The PDK used here is ASAP7 with modified .lib files: the timing, capacitance and power values were changed, while the .lef, .gds and wire RC files are unchanged. All results below are for the modified .lib, and differ from what the original PDK gives.

## config.mk

```make
export PLATFORM = asap7
export DESIGN_NAME = vec_store_sequencer_flat
export DESIGN_NICKNAME = d
export VERILOG_FILES = /design/src/rtl/vec_store_if.sv /design/src/rtl/vec_store_sequencer.sv /design/src/flat_wrapper.sv
export SDC_FILE = /design/constraint.sdc
export NUM_CORES = 1
export LEC_CHECK = 0
export ABC_CLOCK_PERIOD_IN_PS = 393
export BUFFER_PORTS_ARGS = -buffer_cell BUFx3_ASAP7_75t_R
export CORE_MARGIN = 2
export CORE_UTILIZATION = 50
export CORNER = WC
export DETAILED_ROUTE_END_ITERATION = 12
export GPL_TIMING_DRIVEN = 0
export PLACE_DENSITY = 0.77
export SYNTH_ARGS = -nofsm -noshare
export SYNTH_HDL_FRONTEND = slang
export SYNTH_SLANG_ARGS = --single-unit
export WC_NLDM_LIB_FILES = /design/modified/asap7sc7p5t_AO_RVT_SS_nldm_211120.lib /design/modified/asap7sc7p5t_INVBUF_RVT_SS_nldm_220122.lib /design/modified/asap7sc7p5t_OA_RVT_SS_nldm_211120.lib /design/modified/asap7sc7p5t_SIMPLE_RVT_SS_nldm_211120.lib /design/modified/asap7sc7p5t_SEQ_RVT_SS_nldm_220123.lib
```

## constraint.sdc

```tcl
# times in ps, capacitances in fF
create_clock -name clk -period 393 [get_ports clk]
set_clock_uncertainty 10 [all_clocks]
set_input_delay 39.3 -clock clk [delete_from_list [all_inputs] [get_ports clk]]
set_output_delay 39.3 -clock clk [all_outputs]
set_load 1 [all_outputs]
```

## src/rtl/vec_store_if.sv

```systemverilog
// Bus between a vector-store issuer and vec_store_sequencer. The issuer holds
// the request side and the sequencer drives the memory write port back to it.
interface vec_store_if #(
  parameter int DATA_W = 16,
  parameter int ADDR_W = 16
);
  // start is a request, not a valid/ready pair. It is taken only on a posedge
  // where the sequencer is idle and abort is low; at any other time it is
  // dropped, never held over. busy high means a request would be ignored.
  logic              start;
  logic              abort;
  logic [ADDR_W-1:0] base_addr;
  logic [DATA_W-1:0] data_in;
  logic [ADDR_W-1:0] mem_addr;
  logic [DATA_W-1:0] mem_wdata;
  logic              mem_we;
  logic              busy;
  logic              done;

  modport master (
    output start, abort, base_addr, data_in,
    input  mem_addr, mem_wdata, mem_we, busy, done
  );

  modport slave (
    input  start, abort, base_addr, data_in,
    output mem_addr, mem_wdata, mem_we, busy, done
  );
endinterface

```

## src/rtl/vec_store_sequencer.sv

```systemverilog
// Writes one burst of LANES serialized words to data memory, highest lane first,
// at base + lane*STRIDE. Memory outputs are registered; done pulses after the burst.
module vec_store_sequencer #(
  parameter int LANES  = 16,
  parameter int DATA_W = 16,
  parameter int ADDR_W = 16,
  parameter int STRIDE = 1
) (
  input  logic       clk,
  input  logic       rst,
  vec_store_if.slave bus,
  output logic [1:0] dbg_state
);

  localparam int                IDX_W    = $clog2(LANES) + 1;
  localparam logic [IDX_W-1:0]  LAST_IDX = IDX_W'(LANES - 1);
  localparam logic [ADDR_W-1:0] STRIDE_A = ADDR_W'(STRIDE);

  typedef enum logic [1:0] {
    ST_IDLE  = 2'd0,
    ST_LOAD  = 2'd1,
    ST_WRITE = 2'd2,
    ST_DONE  = 2'd3
  } state_t;

  state_t            state_q;
  state_t            state_d;
  logic [IDX_W-1:0]  idx_q;
  logic [ADDR_W-1:0] base_q;
  logic [ADDR_W-1:0] addr_q;
  logic [DATA_W-1:0] wdata_q;
  logic              we_q;
  logic              done_q;
  logic              accept;
  logic              beat;
  logic [ADDR_W-1:0] lane_addr;

  always_comb begin
    state_d   = state_q;
    accept    = 1'b0;
    beat      = 1'b0;
    lane_addr = base_q + ADDR_W'(idx_q) * STRIDE_A;
    case (state_q)
      ST_IDLE: begin
        // abort wins over a coincident start
        if (bus.start && !bus.abort) begin
          accept  = 1'b1;
          state_d = ST_LOAD;
        end
      end
      ST_LOAD: begin
        state_d = bus.abort ? ST_IDLE : ST_WRITE;
      end
      ST_WRITE: begin
        if (bus.abort) begin
          state_d = ST_IDLE;
        end else begin
          beat = 1'b1;
          if (idx_q == IDX_W'(0)) state_d = ST_DONE;
        end
      end
      ST_DONE: begin
        state_d = ST_IDLE;
      end
      default: begin
        state_d = ST_IDLE;
      end
    endcase
  end

  always_ff @(posedge clk or posedge rst) begin
    if (rst) begin
      state_q <= ST_IDLE;
      idx_q   <= LAST_IDX;
      base_q  <= '0;
      addr_q  <= '0;
      wdata_q <= '0;
      we_q    <= 1'b0;
      done_q  <= 1'b0;
    end else begin
      state_q <= state_d;
      we_q    <= beat;
      done_q  <= (state_q == ST_DONE);
      if (accept) begin
        base_q <= bus.base_addr;
      end
      if (beat) begin
        addr_q  <= lane_addr;
        wdata_q <= bus.data_in;
      end
      // idx wraps back to LAST_IDX after lane 0 so it never holds an underflow value
      if (beat && idx_q != IDX_W'(0)) begin
        idx_q <= idx_q - IDX_W'(1);
      end else begin
        idx_q <= LAST_IDX;
      end
    end
  end

  assign bus.mem_addr  = addr_q;
  assign bus.mem_wdata = wdata_q;
  assign bus.mem_we    = we_q;
  assign bus.done      = done_q;
  assign bus.busy      = (state_q == ST_LOAD) || (state_q == ST_WRITE);
  assign dbg_state     = state_q;

endmodule

```

## src/flat_wrapper.sv

```systemverilog
// flat-port wrapper written by rule: the top's interface ports become plain ports
module vec_store_sequencer_flat 
#(
  parameter int LANES  = 16,
  parameter int DATA_W = 16,
  parameter int ADDR_W = 16,
  parameter int STRIDE = 1
)
  (clk, rst, dbg_state, bus_start, bus_abort, bus_base_addr, bus_data_in, bus_mem_addr, bus_mem_wdata, bus_mem_we, bus_busy, bus_done);
  vec_store_if #(.DATA_W(DATA_W), .ADDR_W(ADDR_W)) bus_i ();
  input  logic clk;
  input  logic rst;
  output logic [1:0] dbg_state;
  input wire logic [$bits(bus_i.start)-1:0] bus_start;
  input wire logic [$bits(bus_i.abort)-1:0] bus_abort;
  input wire logic [$bits(bus_i.base_addr)-1:0] bus_base_addr;
  input wire logic [$bits(bus_i.data_in)-1:0] bus_data_in;
  output wire logic [$bits(bus_i.mem_addr)-1:0] bus_mem_addr;
  output wire logic [$bits(bus_i.mem_wdata)-1:0] bus_mem_wdata;
  output wire logic [$bits(bus_i.mem_we)-1:0] bus_mem_we;
  output wire logic [$bits(bus_i.busy)-1:0] bus_busy;
  output wire logic [$bits(bus_i.done)-1:0] bus_done;
  assign bus_i.start = bus_start;
  assign bus_i.abort = bus_abort;
  assign bus_i.base_addr = bus_base_addr;
  assign bus_i.data_in = bus_data_in;
  assign bus_mem_addr = bus_i.mem_addr;
  assign bus_mem_wdata = bus_i.mem_wdata;
  assign bus_mem_we = bus_i.mem_we;
  assign bus_busy = bus_i.busy;
  assign bus_done = bus_i.done;
  vec_store_sequencer #(.LANES(LANES), .DATA_W(DATA_W), .ADDR_W(ADDR_W), .STRIDE(STRIDE)) u_core (.clk(clk), .rst(rst), .bus(bus_i), .dbg_state(dbg_state));
endmodule
```

## asap7_excerpts/config.mk

```make
# Excerpt of asap7/config.mk
# The design's config.mk overrides what is set with ?=.
export DONT_USE_CELLS          = *x1p*_ASAP7* *xp*_ASAP7*
export DONT_USE_CELLS          += SDF* ICG*
export PLACE_DENSITY ?= 0.60
export MIN_ROUTING_LAYER       ?= M2
export MIN_CLK_ROUTING_LAYER   ?= M4
export MAX_ROUTING_LAYER       ?= M7
```

## asap7_excerpts/tech.lef

```lef
# Excerpt of asap7/lef/asap7_tech_1x_201209.lef
LAYER M2
  TYPE ROUTING ;
  DIRECTION HORIZONTAL ;
  WIDTH 0.018 ;
  PITCH 0.045 0.036 ;
END M2
LAYER M3
  TYPE ROUTING ;
  DIRECTION VERTICAL ;
  PITCH 0.036 ;
  WIDTH 0.018 ;
END M3
LAYER M4
  TYPE ROUTING ;
  DIRECTION HORIZONTAL ;
  PITCH 0.048 ;
  WIDTH 0.024 ;
END M4
LAYER M5
  TYPE ROUTING ;
  DIRECTION VERTICAL ;
  PITCH 0.048 ;
  WIDTH 0.024 ;
END M5
LAYER M6
  TYPE ROUTING ;
  DIRECTION HORIZONTAL ;
  PITCH 0.064 ;
  WIDTH 0.032 ;
END M6
LAYER M7
  TYPE ROUTING ;
  DIRECTION VERTICAL ;
  PITCH 0.064 ;
  WIDTH 0.032 ;
  TYPE ROUTING ;
  DIRECTION VERTICAL ;
END M7
# Excerpt of asap7/lef/asap7sc7p5t_28_R_1x_220121a.lef
SITE asap7sc7p5t
  CLASS CORE ;
  SIZE 0.054 BY 0.270 ;
END asap7sc7p5t
```

## asap7_excerpts/setRC.tcl

```tcl
# Excerpt of asap7/setRC.tcl
# kohm/um and fF/um, for estimates until the routed wires are extracted.
set_layer_rc -layer M2 -resistance 4.62311E-02 -capacitance 1.84542E-01
set_layer_rc -layer M3 -resistance 3.63251E-02 -capacitance 1.53955E-01
set_layer_rc -layer M4 -resistance 2.03083E-02 -capacitance 1.89434E-01
set_layer_rc -layer M5 -resistance 1.93005E-02 -capacitance 1.71593E-01
set_layer_rc -layer M6 -resistance 1.18619E-02 -capacitance 1.76146E-01
set_layer_rc -layer M7 -resistance 1.25311E-02 -capacitance 1.47030E-01
set_wire_rc -signal -resistance 3.23151E-02 -capacitance 1.73323E-01
set_wire_rc -clock -resistance 5.13971E-02 -capacitance 1.44549E-01
```

## asap7_excerpts/modified/cells.lib

```liberty
/* Modified .lib (not the original ASAP7 values) */
/* Excerpt of the modified library that the flow read. Cells: for some kinds of gate, the type with
   the most total area after synthesis of the first run. It also covers part of the worst setup path
   after synthesis of the first run. Some of that path's arcs have their delay table, with only the
   index points near the path's slews and loads. Of an arc's conditions, only those that set its
   delay on the path are kept. Further tables are examples, with their first few index points only.
   All files have the units and conditions of the first. Other cells, attributes and tables are
   omitted. */
/* /design/modified/asap7sc7p5t_AO_RVT_SS_nldm_211120.lib (modified) */
library (asap7sc7p5t_AO_RVT_SS_nldm_211120) {
  delay_model : table_lookup;
  capacitive_load_unit (1,ff);
  leakage_power_unit : "1pW";
  time_unit : "1ps";
  voltage_unit : "1V";
  nom_voltage : 0.63;
  lu_table_template (delay_template_7x7_x1) {
    variable_1 : input_net_transition;
    variable_2 : total_output_net_capacitance;
  }
  cell (AO21x1_ASAP7_75t_R) {
    area : 0.08748;
    leakage_power () {
      value : 989.253;
    }
    pin (Y) {
      direction : output;
      function : "(A1 * A2) + (B)";
      timing () {
        related_pin : "A2";
        timing_sense : positive_unate;
        timing_type : combinational;
        cell_fall (delay_template_7x7_x1) {
          index_1 ("5, 10, 20");
          index_2 ("1.44, 2.88");
          values ( \
            "30.2586, 37.4158", \
            "31.3032, 38.479", \
            "33.9214, 41.1159" \
          );
        }
      }
    }
    pin (A1) {
      direction : input;
      capacitance : 0.504216;
    }
    pin (A2) {
      direction : input;
      capacitance : 0.517687;
    }
    pin (B) {
      direction : input;
      capacitance : 0.518558;
    }
  }
}
/* /design/modified/asap7sc7p5t_INVBUF_RVT_SS_nldm_220122.lib (modified) */
library (asap7sc7p5t_INVBUF_RVT_SS_nldm_211120) {
  lu_table_template (delay_template_7x7_x1) {
    variable_1 : input_net_transition;
    variable_2 : total_output_net_capacitance;
  }
  cell (BUFx2_ASAP7_75t_R) {
    area : 0.0729;
    leakage_power () {
      value : 999.527;
    }
    pin (Y) {
      direction : output;
      function : "A";
    }
    pin (A) {
      direction : input;
      capacitance : 0.58754;
    }
  }
  cell (BUFx3_ASAP7_75t_R) {
    area : 0.08748;
    pin (Y) {
      direction : output;
      function : "A";
      timing () {
        related_pin : "A";
        timing_sense : positive_unate;
        timing_type : combinational;
        cell_fall (delay_template_7x7_x1) {
          index_1 ("20, 40");
          index_2 ("2.88, 5.76");
          values ( \
            "26.781, 31.3043", \
            "32.3226, 36.863" \
          );
        }
      }
    }
    pin (A) {
      direction : input;
      capacitance : 0.68174;
    }
  }
  cell (INVx1_ASAP7_75t_R) {
    area : 0.04374;
    leakage_power () {
      value : 544.512;
    }
    pin (Y) {
      direction : output;
      function : "!A";
      timing () {
        related_pin : "A";
        timing_sense : negative_unate;
        timing_type : combinational;
        cell_rise (delay_template_7x7_x1) {
          index_1 ("5, 10");
          index_2 ("0.72, 1.44, 2.88");
          values ( \
            "9.04179, 13.3072, 21.7296", \
            "10.652, 14.9468, 23.3789" \
          );
        }
      }
    }
    pin (A) {
      direction : input;
      capacitance : 0.526677;
    }
  }
}
/* /design/modified/asap7sc7p5t_OA_RVT_SS_nldm_211120.lib (modified) */
library (asap7sc7p5t_OA_RVT_SS_nldm_211120) {
  lu_table_template (delay_template_7x7_x1) {
    variable_1 : input_net_transition;
    variable_2 : total_output_net_capacitance;
  }
  power_lut_template (power_template_7x7_x1) {
    variable_1 : input_transition_time;
    variable_2 : total_output_net_capacitance;
  }
  cell (OA211x2_ASAP7_75t_R) {
    area : 0.11664;
    pin (Y) {
      direction : output;
      function : "(A1 * B * C) + (A2 * B * C)";
      timing () {
        related_pin : "C";
        timing_sense : positive_unate;
        timing_type : combinational;
        when : "(A1 * A2 * B)";
        cell_fall (delay_template_7x7_x1) {
          index_1 ("10, 20, 40");
          index_2 ("1.44, 2.88");
          values ( \
            "38.6847, 42.9562", \
            "40.9739, 45.2526", \
            "46.0214, 50.2761" \
          );
        }
      }
    }
    pin (A1) {
      direction : input;
      capacitance : 0.529446;
    }
    pin (A2) {
      direction : input;
      capacitance : 0.563242;
    }
    pin (B) {
      direction : input;
      capacitance : 0.426982;
    }
    pin (C) {
      direction : input;
      capacitance : 0.438933;
    }
  }
  cell (OA21x2_ASAP7_75t_R) {
    area : 0.10206;
    leakage_power () {
      value : 1821.85;
    }
    pin (Y) {
      direction : output;
      function : "(A1 * B) + (A2 * B)";
      internal_power () {
        related_pin : "B";
        when : "(!A1 * A2)";
        rise_power (power_template_7x7_x1) {
          index_1 ("5, 10");
          index_2 ("1.44, 2.88, 5.76");
          values ( \
            "0.253283, 0.26441, 0.274776", \
            "0.24974, 0.260474, 0.271019" \
          );
        }
      }
    }
    pin (A1) {
      direction : input;
      capacitance : 0.600216;
    }
    pin (A2) {
      direction : input;
      capacitance : 0.635221;
    }
    pin (B) {
      direction : input;
      capacitance : 0.621981;
    }
  }
}
/* /design/modified/asap7sc7p5t_SIMPLE_RVT_SS_nldm_211120.lib (modified) */
library (asap7sc7p5t_SIMPLE_RVT_SS_nldm_211120) {
  lu_table_template (delay_template_7x7_x1) {
    variable_1 : input_net_transition;
    variable_2 : total_output_net_capacitance;
  }
  power_lut_template (power_template_7x7_x1) {
    variable_1 : input_transition_time;
    variable_2 : total_output_net_capacitance;
  }
  cell (AND2x2_ASAP7_75t_R) {
    area : 0.08748;
    leakage_power () {
      value : 1084.06;
    }
    pin (Y) {
      direction : output;
      function : "(A * B)";
      timing () {
        related_pin : "A";
        timing_sense : positive_unate;
        timing_type : combinational;
        cell_fall (delay_template_7x7_x1) {
          index_1 ("20, 40, 80");
          index_2 ("1.44, 2.88");
          values ( \
            "43.6294, 49.5689", \
            "52.8892, 58.8065", \
            "68.0502, 74.261" \
          );
        }
      }
    }
    pin (A) {
      direction : input;
      capacitance : 0.465396;
    }
    pin (B) {
      direction : input;
      capacitance : 0.510004;
    }
  }
  cell (MAJx2_ASAP7_75t_R) {
    area : 0.13122;
    leakage_power () {
      value : 1614.39;
    }
    pin (Y) {
      direction : output;
      function : "(A * B) + (A * C) + (B * C)";
      timing () {
        related_pin : "A";
        timing_sense : positive_unate;
        timing_type : combinational;
        cell_rise (delay_template_7x7_x1) {
          index_1 ("5, 10, 20");
          index_2 ("1.44, 2.88");
          values ( \
            "22.197, 26.3196", \
            "23.2648, 27.3759", \
            "25.5027, 29.6049" \
          );
        }
      }
    }
    pin (A) {
      direction : input;
      capacitance : 0.550321;
    }
    pin (B) {
      direction : input;
      capacitance : 1.03577;
    }
    pin (C) {
      direction : input;
      capacitance : 0.873795;
    }
  }
  cell (NAND2x1_ASAP7_75t_R) {
    area : 0.08748;
    leakage_power () {
      value : 713.93;
    }
    pin (Y) {
      direction : output;
      function : "(!A) + (!B)";
      timing () {
        related_pin : "A";
        timing_sense : negative_unate;
        timing_type : combinational;
        cell_rise (delay_template_7x7_x1) {
          index_1 ("5, 10, 20");
          index_2 ("0.72, 1.44");
          values ( \
            "16.6058, 21.8713", \
            "18.4298, 23.7405", \
            "22.3544, 27.6329" \
          );
        }
      }
      internal_power () {
        related_pin : "B";
        rise_power (power_template_7x7_x1) {
          index_1 ("5, 10, 20");
          index_2 ("0.72, 1.44");
          values ( \
            "0.159479, 0.164467", \
            "0.152929, 0.159175", \
            "0.147843, 0.151212" \
          );
        }
      }
    }
    pin (A) {
      direction : input;
      capacitance : 0.952646;
    }
    pin (B) {
      direction : input;
      capacitance : 0.952177;
    }
  }
  cell (NOR2x1_ASAP7_75t_R) {
    area : 0.08748;
    leakage_power () {
      value : 960.296;
    }
    pin (Y) {
      direction : output;
      function : "(!A * !B)";
      timing () {
        related_pin : "A";
        timing_sense : negative_unate;
        timing_type : combinational;
        cell_rise (delay_template_7x7_x1) {
          index_1 ("5, 10, 20");
          index_2 ("0.72, 1.44, 2.88");
          values ( \
            "17.2914, 23.0576, 34.4639", \
            "19.3152, 25.1241, 36.5774", \
            "22.8187, 28.671, 40.194" \
          );
        }
      }
    }
    pin (A) {
      direction : input;
      capacitance : 1.08124;
    }
    pin (B) {
      direction : input;
      capacitance : 1.099;
    }
  }
  cell (OR2x2_ASAP7_75t_R) {
    area : 0.08748;
    leakage_power () {
      value : 806.19;
    }
    pin (Y) {
      direction : output;
      function : "(A) + (B)";
    }
    pin (A) {
      direction : input;
      capacitance : 0.501416;
    }
    pin (B) {
      direction : input;
      capacitance : 0.51603;
    }
  }
  cell (OR5x1_ASAP7_75t_R) {
    area : 0.11664;
    pin (Y) {
      direction : output;
      function : "(A) + (B) + (C) + (D) + (E)";
      timing () {
        related_pin : "A";
        timing_sense : positive_unate;
        timing_type : combinational;
        cell_fall (delay_template_7x7_x1) {
          index_1 ("5, 10, 20");
          index_2 ("0.72, 1.44");
          values ( \
            "64.5929, 72.392", \
            "65.1735, 72.9576", \
            "66.8909, 74.6815" \
          );
        }
      }
      timing () {
        related_pin : "E";
        timing_sense : positive_unate;
        timing_type : combinational;
        cell_fall (delay_template_7x7_x1) {
          index_1 ("20, 40");
          index_2 ("0.72, 1.44, 2.88");
          values ( \
            "81.0847, 88.8742, 101.168", \
            "84.4764, 92.2617, 104.588" \
          );
        }
      }
    }
    pin (A) {
      direction : input;
      capacitance : 0.512041;
    }
    pin (B) {
      direction : input;
      capacitance : 0.460823;
    }
    pin (C) {
      direction : input;
      capacitance : 0.459186;
    }
    pin (D) {
      direction : input;
      capacitance : 0.460542;
    }
    pin (E) {
      direction : input;
      capacitance : 0.49997;
    }
  }
  cell (TIEHIx1_ASAP7_75t_R) {
    area : 0.04374;
    leakage_power () {
      value : 0.451408;
    }
    pin (H) {
      direction : output;
      function : "1";
    }
  }
  cell (XNOR2x2_ASAP7_75t_R) {
    area : 0.16038;
    leakage_power () {
      value : 2361.57;
    }
    pin (Y) {
      direction : output;
      function : "(A * B) + (!A * !B)";
      timing () {
        related_pin : "A";
        timing_sense : positive_unate;
        timing_type : combinational;
        when : "B";
        cell_rise (delay_template_7x7_x1) {
          index_1 ("5, 10, 20");
          index_2 ("1.44, 2.88");
          values ( \
            "22.2359, 26.3395", \
            "23.1587, 27.2638", \
            "24.9774, 29.075" \
          );
        }
      }
    }
    pin (A) {
      direction : input;
      capacitance : 1.11872;
    }
    pin (B) {
      direction : input;
      capacitance : 1.0649;
    }
  }
}
/* /design/modified/asap7sc7p5t_SEQ_RVT_SS_nldm_220123.lib (modified) */
library (asap7sc7p5t_SEQ_RVT_SS_nldm_220123) {
  lu_table_template (delay_template_7x7) {
    variable_1 : input_net_transition;
    variable_2 : total_output_net_capacitance;
  }
  power_lut_template (passive_power_template_7x1) {
    variable_1 : input_transition_time;
  }
  cell (DFFASRHQNx1_ASAP7_75t_R) {
    area : 0.37908;
    leakage_power () {
      value : 2122.33;
    }
    pin (QN) {
      direction : output;
      function : "IQN";
      timing () {
        related_pin : "CLK";
        timing_sense : non_unate;
        timing_type : rising_edge;
        cell_fall (delay_template_7x7) {
          index_1 ("5, 10");
          index_2 ("2.88, 5.76");
          values ( \
            "85.1931, 102.044", \
            "86.715, 103.555" \
          );
        }
      }
    }
    pin (CLK) {
      direction : input;
      capacitance : 0.48606;
      internal_power () {
        when : "(!D * !RESETN * !SETN * !QN)";
        rise_power (passive_power_template_7x1) {
          index_1 ("5, 10, 20");
          values ( \
            "0.386328, 0.383467, 0.378935" \
          );
        }
      }
    }
    pin (D) {
      direction : input;
      capacitance : 0.591148;
    }
    pin (RESETN) {
      direction : input;
      capacitance : 0.788508;
    }
    pin (SETN) {
      direction : input;
      capacitance : 1.14958;
    }
    ff (IQN,IQNN) {
      clear : "!SETN";
      clocked_on : "CLK";
      next_state : "!D";
      preset : "!RESETN";
    }
  }
}
```

# results with the modified .lib
Cells and area after synthesis of the first run, for the excerpt's cell types.
Cells by type: DFFASRHQNx1 (number 57, area of all instances 21.608 µm²); OA21x2 (number 37, area of all instances 3.776 µm²); NAND2x1 (number 23, area of all instances 2.012 µm²); INVx1 (number 42, area of all instances 1.837 µm²); OR2x2 (number 20, area of all instances 1.750 µm²); XNOR2x2 (number 9, area of all instances 1.443 µm²); AND2x2 (number 15, area of all instances 1.312 µm²); AO21x1 (number 11, area of all instances 0.962 µm²); BUFx2 (number 8, area of all instances 0.583 µm²); OA211x2 (number 4, area of all instances 0.467 µm²); NOR2x1 (number 5, area of all instances 0.437 µm²); OR5x1 (number 3, area of all instances 0.350 µm²); MAJx2 (number 2, area of all instances 0.262 µm²); BUFx3 (number 1, area of all instances 0.087 µm²); TIEHIx1 (number 1, area of all instances 0.044 µm²); types not in the excerpt (16) (number 39, area of all instances 5.395 µm²); total (number 277, area of all instances 42.326 µm²).

Cell delays on the worst setup path before layout of the first run. No wires, ideal clock.

Kind: register to register. Clock arrival at the launching flip-flop: 0.0 ps.

Arcs: DFFASRHQNx1 (pins CLK->QN, transitions rise->fall, slew at the input 0.0 ps, fanout 7, load capacitance 4.85 fF, cell delay 95.2 ps, arrival at the output 95.2 ps); AND2x2 (pins A->Y, transitions fall->fall, slew at the input 64.4 ps, fanout 2, load capacitance 1.09 fF, cell delay 60.6 ps, arrival at the output 155.8 ps); OR5x1 (pins A->Y, transitions fall->fall, slew at the input 19.4 ps, fanout 1, load capacitance 0.68 fF, cell delay 66.4 ps, arrival at the output 222.2 ps); BUFx3 (pins A->Y, transitions fall->fall, slew at the input 28.3 ps, fanout 6, load capacitance 4.60 fF, cell delay 31.8 ps, arrival at the output 254.0 ps); AO21x1 (pins A2->Y, transitions fall->fall, slew at the input 18.4 ps, fanout 3, load capacitance 1.56 fF, cell delay 34.1 ps, arrival at the output 288.1 ps); OR5x1 (pins E->Y, transitions fall->fall, slew at the input 21.2 ps, fanout 1, load capacitance 0.43 fF, cell delay 78.2 ps, arrival at the output 366.2 ps); OA211x2 (pins C->Y, transitions fall->fall, slew at the input 25.6 ps, fanout 1, load capacitance 0.58 fF, cell delay 39.9 ps, arrival at the output 406.1 ps).

Arrival: 406.1 ps. Data required time: 373.2 ps. Path slack: -32.9 ps.

# results with the modified .lib
==> impl_metrics.env, run 1 <==
export IMPL_layout_drive_gt1_share=0.561
export IMPL_reg2reg_setup_slack_ps=-28
export IMPL_max_cap_violations=0
export IMPL_whs_ps=8.50
export IMPL_tightest_slew_ps=83.3
export IMPL_die_area_um2=174
export IMPL_vias_per_cell=5.70
export IMPL_timing_rr_start="u_core.base_q[2]"
export IMPL_hold_end="u_core.base_q[2]"
export IMPL_clock_sinks=57
export IMPL_grt_pass1_vias=3112
export IMPL_rr_worst_depth=5
export IMPL_min_from="bus_base_addr[2]"
export IMPL_synth_top_area_cell="DFFASRHQNx1"
export IMPL_critPathMaxStageDelay_ps=101
export IMPL_hp_class="input port to flop"
export IMPL_overflow=0
export IMPL_critical_path_max_fanout=5
export IMPL_cp_slowest_cell="DFFASRHQNx1"
export IMPL_utilization=0.749
export IMPL_syn_inst=277
export IMPL_slew_viol_final=0
export IMPL_period_share=1.07
export IMPL_crit_path_frequent_cell="OR5x1"
export IMPL_synth_top_area_share=0.511
export IMPL_setup_viol_count_final=10
export IMPL_initial_core_util=0.521
export IMPL_worstPathRequired_ps=453
export IMPL_wirelength_um=924
export IMPL_ys_warn_count=1
export IMPL_synth_area_um2=42.3
export IMPL_track_usage=0.0648
export IMPL_wire_per_inst_um=1.62
export IMPL_clk_latency_ps=76
export IMPL_ir_drop_mv=3.77
export IMPL_num_fill_cells=403
export IMPL_hold_viol=0
export IMPL_ys_types=31
export IMPL_gp_congestion=0.535
export IMPL_clockBufferDepth=2
export IMPL_port_buffers=72
export IMPL_min_path_cells=4
export IMPL_drc_errors=0
export IMPL_status="finished with violations"
export IMPL_r2r_end="u_core.bus.mem_addr[15]"
export IMPL_fmax_ghz=2.37
export IMPL_cts_buffers=9
export IMPL_num_rows=33
export IMPL_pin_count=73
export IMPL_fin_crit_ps=421
export IMPL_finalWorstSetupSlack_ps=-28.2
export IMPL_drt_iter0_markers=113
export IMPL_path_cells="AND2x2 -> OR5x1 -> AO21x1 -> OR5x1 -> OA211x2"
export IMPL_slew_headroom=0.740
export IMPL_htree_levels=3
export IMPL_layout_area_overhead_vs_synth_pct=43.8
export IMPL_core_area_um2=81.3
export IMPL_vias=3244
export IMPL_p_per_area_mw_per_mm2=12200
export IMPL_die_height_um=13.2
export IMPL_crit_arrival_ps=481
export IMPL_place_ws_ps=-46.8
export IMPL_ys_seq_area_frac=0.511
export IMPL_antenna_cells=0
export IMPL_rsz0062_at_grt="true"
export IMPL_regArea_um2=21.6
export IMPL_end_kind="flop"
export IMPL_synth_seq_cells=57
export IMPL_clk_pin_slew_ps=40
export IMPL_cts_tree="built"
export IMPL_cp_start_kind="flop"
export IMPL_die_width_um=13.2
export IMPL_nets=535
export IMPL_grt_pass1_wl_um=1500
export IMPL_path_class="flop to flop"
export IMPL_root_buffer="BUFx2"
export IMPL_hpwlAfterDp_um=654
export IMPL_grt_max_degree=31
export IMPL_firstDrtPassIters=6
export IMPL_multi_input_area_um2=17.7
export IMPL_violations="setup timing"
export IMPL_ys_top_cells_by_area="DFFASRHQNx1 (51%), OA21x2 (8.9%), NAND2x1 (4.8%)"
export IMPL_total_power_w=0.000741
export IMPL_syn_avg_cell_area_um2=0.153
export IMPL_p_leak_nw=366
export IMPL_ant_nets=0
-- worst max path at each step --
| stage | from | to | slack [ps] | cells past startpoint |
|---|---|---|---|---|
| after detailed placement | u_core.base_q[2] | u_core.bus.mem_addr[15] | -47 | 6 |
| after global routing | u_core.base_q[2] | u_core.bus.mem_addr[15] | -37 | 5 |
| final | u_core.base_q[2] | u_core.bus.mem_addr[15] | -28 | 5 |
| after global placement | u_core.base_q[2] | u_core.bus.mem_addr[15] | -47 | 6 |
| after CTS | u_core.base_q[2] | u_core.bus.mem_addr[15] | -23 | 6 |
| after floorplan | u_core.base_q[2] | u_core.bus.mem_addr[15] | -31 | 6 |
-- metal layers --
| metal | vias to the layer above | routed length (µm) | global-route usage |
|---|---|---|---|
| M2 | 1755 | 373 | 0.143 |
| M1 | 1267 | - | - |
| M3 | 183 | 445 | 0.130 |
| M4 | 39 | 69 | 0.0195 |
| M6 | 0 | 0 | 0 |
| M5 | 0 | 35 | 0.0245 |
| M7 | - | 0 | 0 |
-- flip-flops by register name, summed over array words and instances, names as in the netlist --
name / cells
u_core.dbg_state: 2
u_core.bus.done: 1
u_core.bus.mem_wdata: 16
u_core.bus.mem_we: 1
u_core.bus.mem_addr: 16
u_core.base_q: 16
u_core.idx_q: 5
-- metrics by stage --
step / std cells / TNS, ps / instance area, µm²
2_1_floorplan: 333 / -115 / 44.8
3_3_place_gp: 471 / -192 / 53.0
3_5_place_dp: 473 / -204 / 53.7
4_1_cts: 564 / -150 / 60.4
5_1_grt: 569 / -236 / 60.9
6_report: 569 / -141 / 60.9
-- synthesized netlist by cell type --
cell,instances
DFFASRHQNx1,57
INVx1,42
OA21x2,37
NAND2x1,23
OR2x2,20
AND2x2,15
AO21x1,11
XNOR2x2,9
BUFx2,8
OR3x1,6
XOR2x2,6
AOI211x1,5
NOR2x1,5
OA211x2,4
BUFx6f,3
OAI21x1,3
OR4x1,3
OR5x1,3
AND3x1,2
AOI21x1,2
MAJx2,2
XNOR2x1,2
AO31x2,1
BUFx3,1
FAx1,1
INVx2,1
NAND3x1,1
OA221x2,1
OA222x2,1
OR4x2,1
TIEHIx1,1
-- worst max-delay path, delay by kind of cell (launching register included) --
kind | cells | cell delay [ps]
AND/OR/NAND/NOR | 3 | 224
flip-flops | 1 | 101
AO/OA/AOI/OAI | 2 | 80
-- kinds of logic (layout without fill, tap and decap cells) --
| family | after synthesis | after routing | synth area share |
|---|---|---|---|
| and+or+nand+nor | 79 | 79 | 0.169 |
| AOI/OAI and AO/OA | 65 | 65 | 0.173 |
| xor gates and xnor gates | 17 | 17 | 0.0651 |
| adders and majority gates | 3 | 3 | 0.0110 |
| other | 1 | 57 | 0.00103 |
| DFF | 57 | 57 | 0.511 |
| buffers and inverters | 55 | 225 | 0.0710 |
-- area by class of cell --
| type | instances | share of cell area |
|---|---|---|
| flip-flops and latches | 57 | 0.355 |
| multi-input cells | 164 | 0.291 |
| repair buffers | 155 | 0.213 |
| tie cells | 57 | 0.0410 |
| inverters | 43 | 0.0316 |
| well taps | 66 | 0.0316 |
| plain buffers | 11 | 0.0168 |
| clock buffers | 9 | 0.0108 |
| clock inverters | 7 | 0.00886 |
-- timing repair --
action,CTS,global route
setup endpoints to repair,7,28
setup buffers,24,6
pin swaps,19,15
resized for setup,1,6
hold endpoints to repair,60,0
cloned,0,0
hold buffers,51,0
-- where the power goes --
| group | total (W) | switching (W) | internal, W | leakage [nW] |
|---|---|---|---|---|
| combinational | 0.000292 | 0.000101 | 0.000190 | 277 |
| clock | 0.0000840 | 0.0000551 | 0.0000289 | 10.8 |
| sequential | 0.000365 | 0.0000202 | 0.000345 | 78.4 |
| total | 0.000741 | 0.000177 | 0.000564 | 366 |
-- layout by cell type, fill, tap and decap left out, drive strengths merged, types with 6 or more instances in the layout --
| master | netlist | routed |
|---|---|---|
| TIEHI | 1 | 57 |
| BUF | 12 | 175 |
| OR3 | 6 | 6 |
| XOR2 | 6 | 6 |
| OR2 | 20 | 20 |
| DFFASRHQN | 57 | 57 |
| XNOR2 | 11 | 11 |
| INV | 43 | 50 |
| AND2 | 15 | 15 |
| AO21 | 11 | 11 |
| NAND2 | 23 | 23 |
| OA21 | 37 | 37 |
Note: power is estimated with default switching activity, not from simulation.
==> inputs of run 2 (changes only) <==
--- a/config.mk
+++ b/config.mk
@@ -13,6 +13,7 @@
 export DETAILED_ROUTE_END_ITERATION = 12
 export GPL_TIMING_DRIVEN = 0
 export PLACE_DENSITY = 0.77
+export RECOVER_POWER = 25
 export SYNTH_ARGS = -nofsm -noshare
 export SYNTH_HDL_FRONTEND = slang
 export SYNTH_SLANG_ARGS = --single-unit
# results with the modified .lib
==> run 2 against run 1 <==
Against the previous run:
- the flow still finishes with violations (setup timing)
- non-clock buffer count stayed put
- via count is 0.12% higher
- critical endpoint unchanged
- combinational power hardly changed
- utilization is 0.66 points lower
- sequential share of layout area is 0.32 points higher
- cell area is 0.89% lower
- clock-buffer cell count stayed put
- critical path depth stayed put
- hold slack better by 0.12 ps
==> impl_metrics.env, run 2 (synthesized netlist as in run 1, its figures left out) <==
export IMPL_place_ws_ps=-46.8
export IMPL_final_cell_mix="BUFx2 (97), BUFx3 (74), DFFASRHQNx1 (57), TIEHIx1 (57), INVx1 (42)"
export IMPL_cts_buffers=9
export IMPL_p_leak_nw=358
export IMPL_htree_levels=3
export IMPL_gr_usage_m2=0.143
export IMPL_path_class="flop to flop"
export IMPL_setup_viol_count_final=10
export IMPL_wirelength_um=924
export IMPL_status="finished with violations"
export IMPL_die_height_um=13.2
export IMPL_pin_count=73
export IMPL_num_rows=33
export IMPL_ant_nets=0
export IMPL_hpwlAfterDp_um=654
export IMPL_slew_headroom=0.448
export IMPL_ir_drop_mv=3.77
export IMPL_gp_congestion=0.535
export IMPL_finalWorstSetupSlack_ps=-28.3
export IMPL_tightest_slew_ps=177
export IMPL_nets=535
export IMPL_slew_viol_final=0
export IMPL_whs_ps=8.62
export IMPL_firstDrtPassIters=4
export IMPL_clk_latency_ps=76
export IMPL_cts_tree="built"
export IMPL_die_width_um=13.2
export IMPL_violations="setup timing"
export IMPL_initial_core_util=0.521
export IMPL_hold_viol=0
export IMPL_antenna_cells=0
export IMPL_grt_max_degree=31
export IMPL_grt_pass1_vias=3112
export IMPL_port_buffers=72
export IMPL_drc_errors=0
export IMPL_die_area_um2=174
export IMPL_grt_use_m4=0.0195
export IMPL_root_buffer="BUFx2"
export IMPL_fmax_ghz=2.37
export IMPL_final_setup_tns_ps=-142
export IMPL_layout_drive_gt1_share=0.559
export IMPL_wire_per_inst_um=1.62
export IMPL_total_power_w=0.000739
export IMPL_end_kind="flop"
export IMPL_track_usage=0.0648
export IMPL_reg2reg_setup_slack_ps=-28
export IMPL_critical_path_max_fanout=5
export IMPL_p_per_area_mw_per_mm2=12300
export IMPL_layout_area_overhead_vs_synth_pct=42.5
export IMPL_core_area_um2=81.3
export IMPL_period_share=1.07
export IMPL_vias_per_cell=5.71
export IMPL_clock_sinks=57
export IMPL_clk_pin_slew_ps=41
export IMPL_crit_arrival_ps=481
export IMPL_busiest_layer="M2"
export IMPL_max_cap_violations=0
export IMPL_fin_crit_ps=421
export IMPL_cp_start_kind="flop"
export IMPL_grt_pass1_wl_um=1500
export IMPL_vias=3248
export IMPL_worstPathRequired_ps=453
export IMPL_hp_class="input port to flop"
export IMPL_layout_commonest_cell="BUFx2"
export IMPL_clockBufferDepth=2
export IMPL_drt_iter0_markers=92
export IMPL_m3_usage=0.130
export IMPL_overflow=0
export IMPL_rsz0062_at_grt="true"
[run 2: timing repair]
action | in CTS | in global routing
gates cloned | 0 | 0
hold endpoints to repair | 60 | 0
setup endpoints to repair | 7 | 28
pin swaps | 19 | 15
resized for setup | 1 | 6
setup buffers | 24 | 6
hold buffers | 51 | 0
[run 2: stage by stage]
step / instance area (µm²) / instances / utilization
finish: 60.3 / 569 / 0.742
detailed placement: 53.7 / 473 / 0.660
CTS: 60.4 / 564 / 0.742
floorplan: 44.8 / 333 / -
global placement: 53.0 / 471 / 0.652
global route: 60.3 / 569 / 0.742
[run 2: final timing paths]
kind                                        startpoint  cells past startpoint                  endpoint
worst max-delay path                  u_core.base_q[2]                      5   u_core.bus.mem_addr[15]
worst min-delay path                  bus_base_addr[2]                      4          u_core.base_q[2]
worst max register to register        u_core.base_q[2]                      5   u_core.bus.mem_addr[15]
max in group asynchronous                          rst                      6       u_core.dbg_state[0]
min in group asynchronous                          rst                      5  u_core.bus.mem_wdata[15]
worst min register to register  u_core.bus.mem_addr[0]                      2    u_core.bus.mem_addr[0]
[run 2: power breakdown]
part	total [W]	switching, W	leakage, nW	internal (W)
Combinational	0.000290	0.000101	269	0.000189
Sequential	0.000365	0.0000202	78.4	0.000345
Clock	0.0000839	0.0000550	10.8	0.0000289
[run 2: layout make-up]
| class | count | area [µm²] |
|---|---|---|
| sequential | 57 | 21.6 |
| timing repair buffer | 155 | 12.5 |
| fill | 410 | 21.0 |
| clock inverter | 7 | 0.539 |
| inverter | 43 | 1.90 |
| multi-input combinational | 164 | 17.7 |
| clock buffer | 9 | 0.656 |
| tie | 57 | 2.49 |
| tap | 66 | 1.92 |
| buffer | 11 | 1.02 |
[run 2: per-layer routing]
| metal | share of wire | vias up | wire length, µm |
|---|---|---|---|
| M7 | 0 | - | 0 |
| M6 | 0 | 0 | 0 |
| M5 | 0.038 | 0 | 35 |
| M4 | 0.073 | 37 | 67 |
| M3 | 0.48 | 175 | 445 |
| M2 | 0.41 | 1769 | 376 |
| M1 | - | 1267 | - |
[run 2: worst max-delay path, stage by stage, from the launching register on]
cell         delay, ps
DFFASRHQNx1        101
AND2x2              59
OR5x1               83
AO21x1              41
OR5x1               82
OA211x2             39
==> inputs of run 3 (changes only) <==
--- a/config.mk
+++ b/config.mk
@@ -5,6 +5,7 @@
 export SDC_FILE = /design/constraint.sdc
 export NUM_CORES = 1
 export LEC_CHECK = 0
+export ABC_AREA = 1
 export ABC_CLOCK_PERIOD_IN_PS = 393
 export BUFFER_PORTS_ARGS = -buffer_cell BUFx3_ASAP7_75t_R
 export CORE_MARGIN = 2
# results with the modified .lib
==> run 3 against run 2 <==
Against the previous run:
- the flow finishes with violations (slew limit)
- critical path type unchanged
- total power increased by 21%
- critical endpoint is now u_core.bus.mem_addr[10]
- first-iteration DRC count is 57% lower
- cell area is 1.4% higher
- worst setup slack improved by 49 ps
- via count increased by 1.1%
- fmax increased by 13%
==> impl_metrics.env, run 3 <==
export IMPL_status="finished with violations"
export IMPL_violations="slew limit"
export IMPL_layout_area_overhead_vs_synth_pct=35.0
export IMPL_final_cell_mix="BUFx3 (74), BUFx2 (66), INVx1 (61), DFFASRHQNx1 (57), TIEHIx1 (57)"
export IMPL_busiest_layer="M2"
export IMPL_ys_warn_count=1
export IMPL_num_fill_cells=450
export IMPL_ys_top_cells_by_area="DFFASRHQNx1 (48%), AND2x2 (6.6%), AO21x1 (6.4%)"
export IMPL_synthTopCellsByCount="INVx1 (61), DFFASRHQNx1 (57), AND2x2 (34)"
export IMPL_hold_viol=0
export IMPL_track_usage=0.0638
export IMPL_firstDrtPassIters=2
export IMPL_die_width_um=13.5
export IMPL_antenna_cells=0
export IMPL_grt_pass1_vias=3102
export IMPL_grt_use_m4=0.0240
export IMPL_wirelength_um=923
export IMPL_regArea_um2=21.6
export IMPL_end_kind="flop"
export IMPL_max_cap_violations=0
export IMPL_gp_congestion=0.557
export IMPL_cts_tree="built"
export IMPL_grt_pass1_wl_um=1530
export IMPL_synth_xor_area_frac=0.0601
export IMPL_core_area_um2=86.8
export IMPL_worstPathRequired_ps=435
export IMPL_ys_seq_area_frac=0.477
export IMPL_drt_iter0_markers=40
export IMPL_p_sw_frac=0.293
export IMPL_multi_input_area_um2=19.3
export IMPL_p_per_area_mw_per_mm2=14700
export IMPL_clockBufferDepth=2
export IMPL_clk_pin_slew_ps=40
export IMPL_synth_comb_area_leader="simple AND/OR/NAND/NOR gates"
export IMPL_grt_max_degree=30
export IMPL_initial_core_util=0.523
export IMPL_htree_levels=3
export IMPL_ir_drop_mv=4.89
export IMPL_async_reset_ff_frac=1.00
export IMPL_layout_commonest_cell="BUFx3"
export IMPL_slew_headroom=-0.178
export IMPL_die_height_um=13.5
export IMPL_synth_most_common_cell="INVx1"
export IMPL_synth_flop_cell="DFFASRHQNx1"
export IMPL_ys_types=34
export IMPL_cts_buffers=9
export IMPL_p_leak_nw=366
export IMPL_synth_seq_cells=57
export IMPL_p_comb_frac=0.451
export IMPL_clock_sinks=57
export IMPL_syn_avg_cell_area_um2=0.142
export IMPL_ant_nets=0
export IMPL_vias=3284
export IMPL_rsz0062_at_grt="false"
export IMPL_slew_viol_final=30
export IMPL_critical_path_max_fanout=4
export IMPL_synth_compound_area_share=0.159
export IMPL_gr_usage_m2=0.139
export IMPL_switchingPower_w=0.000263
export IMPL_utilization=0.706
export IMPL_cp_start_kind="flop"
export IMPL_synthAdderAreaFrac=0.00740
export IMPL_drc_errors=0
export IMPL_nets=549
export IMPL_num_rows=34
export IMPL_power_frac_seq=0.455
export IMPL_root_buffer="BUFx2"
export IMPL_fmax_ghz=2.69
export IMPL_syn_inst=319
export IMPL_yosys_area_share_simple=0.198
export IMPL_internal_power_w=0.000635
export IMPL_whs_ps=5.54
export IMPL_wire_per_inst_um=1.58
export IMPL_pin_count=73
export IMPL_synth_top_area_share=0.477
export IMPL_pwr_share_clk=0.093
export IMPL_period_share=0.946
export IMPL_crit_arrival_ps=414
export IMPL_vias_per_cell=5.61
export IMPL_port_buffers=72
export IMPL_clk_latency_ps=77
export IMPL_die_area_um2=183
export IMPL_fin_crit_ps=372
export IMPL_setup_viol_count_final=0
export IMPL_overflow=0
export IMPL_path_class="flop to flop"
export IMPL_synth_area_um2=45.3
export IMPL_ctsResizeCount=0
export IMPL_tightest_slew_ps=377
export IMPL_hp_class="input port to flop"
export IMPL_m3_usage=0.126
export IMPL_hpwlAfterDp_um=696
export IMPL_layout_drive_gt1_share=0.431
export IMPL_synth_top_area_cell="DFFASRHQNx1"
[run 3: metal layers]
layer	vias up	routed length, µm
M6	0	0
M1	1300	-
M4	52	91
M3	196	438
M5	0	48
M7	-	0
M2	1736	345
[run 3: final cells by class]
type,instances,area share
flip-flops and latches,57,0.353
multi-input cells,184,0.315
repair buffers,126,0.167
inverters,66,0.0491
tie cells,57,0.0407
well taps,68,0.0324
plain buffers,11,0.0231
clock buffers,9,0.0107
clock inverters,7,0.00881
[run 3: power groups by stage]
stage / sequential [W] / clock [W] / combinational, W
2_1_floorplan: 0.000414 / 0 / 0.000292
3_3_place_gp: 0.000418 / 0 / 0.000390
3_5_place_dp: 0.000418 / 0 / 0.000394
4_1_cts: 0.000409 / 0.0000852 / 0.000407
5_1_grt: 0.000413 / 0.0000892 / 0.000426
6_report: 0.000409 / 0.0000836 / 0.000405
[run 3: final timing paths]
check,startpoint,endpoint,slack [ps],depth (start not counted)
max,u_core.base_q[1],u_core.bus.mem_addr[10],21,9
min,bus_base_addr[1],u_core.base_q[1],6,3
max reg2reg,u_core.base_q[1],u_core.bus.mem_addr[10],21,9
min reg2reg,u_core.bus.mem_addr[11],u_core.bus.mem_addr[11],74,2
max in group asynchronous,rst,u_core.idx_q[0],29,5
min in group asynchronous,rst,u_core.bus.mem_wdata[6],95,4
[run 3: logic make-up after synthesis]
kind of cell / count (synthesis)
adder cells (fa/ha/maj): 2
other: 1
AO/OA/AOI/OAI: 70
XOR/XNOR: 17
buffers and inverters: 77
flip-flops: 57
AND/OR/NAND/NOR: 95
[run 3: repair_timing]
item	4_1_cts	5_1_grt
endpoints found under the hold margin	49	3
cloned	0	0
setup buffers	2	3
endpoints found under the setup margin	1	1
hold buffers	45	3
pin swaps	0	1
[run 3: through the flow]
step	TNS, ps	std cells	setup WS, ps	power [W]	instance area (µm²)
2_1_floorplan	0	375	15.2	0.000706	47.8
3_3_place_gp	-6.29	515	-6.29	0.000807	56.1
3_5_place_dp	-11.6	516	-11.6	0.000813	56.4
4_1_cts	0	579	5.62	0.000901	61.0
5_1_grt	0	585	3.73	0.000928	61.2
6_report	0	585	21.1	0.000898	61.2
[run 3: worst max-delay path: stages, from the launching register on]
cell	delay, ps
DFFASRHQNx1	99
INVx1	34
FAx1	26
INVx1	23
NAND2x1	36
AOI211x1	30
BUFx3	34
OAI21x1	14
XOR2x2	30
OAI21x1	12
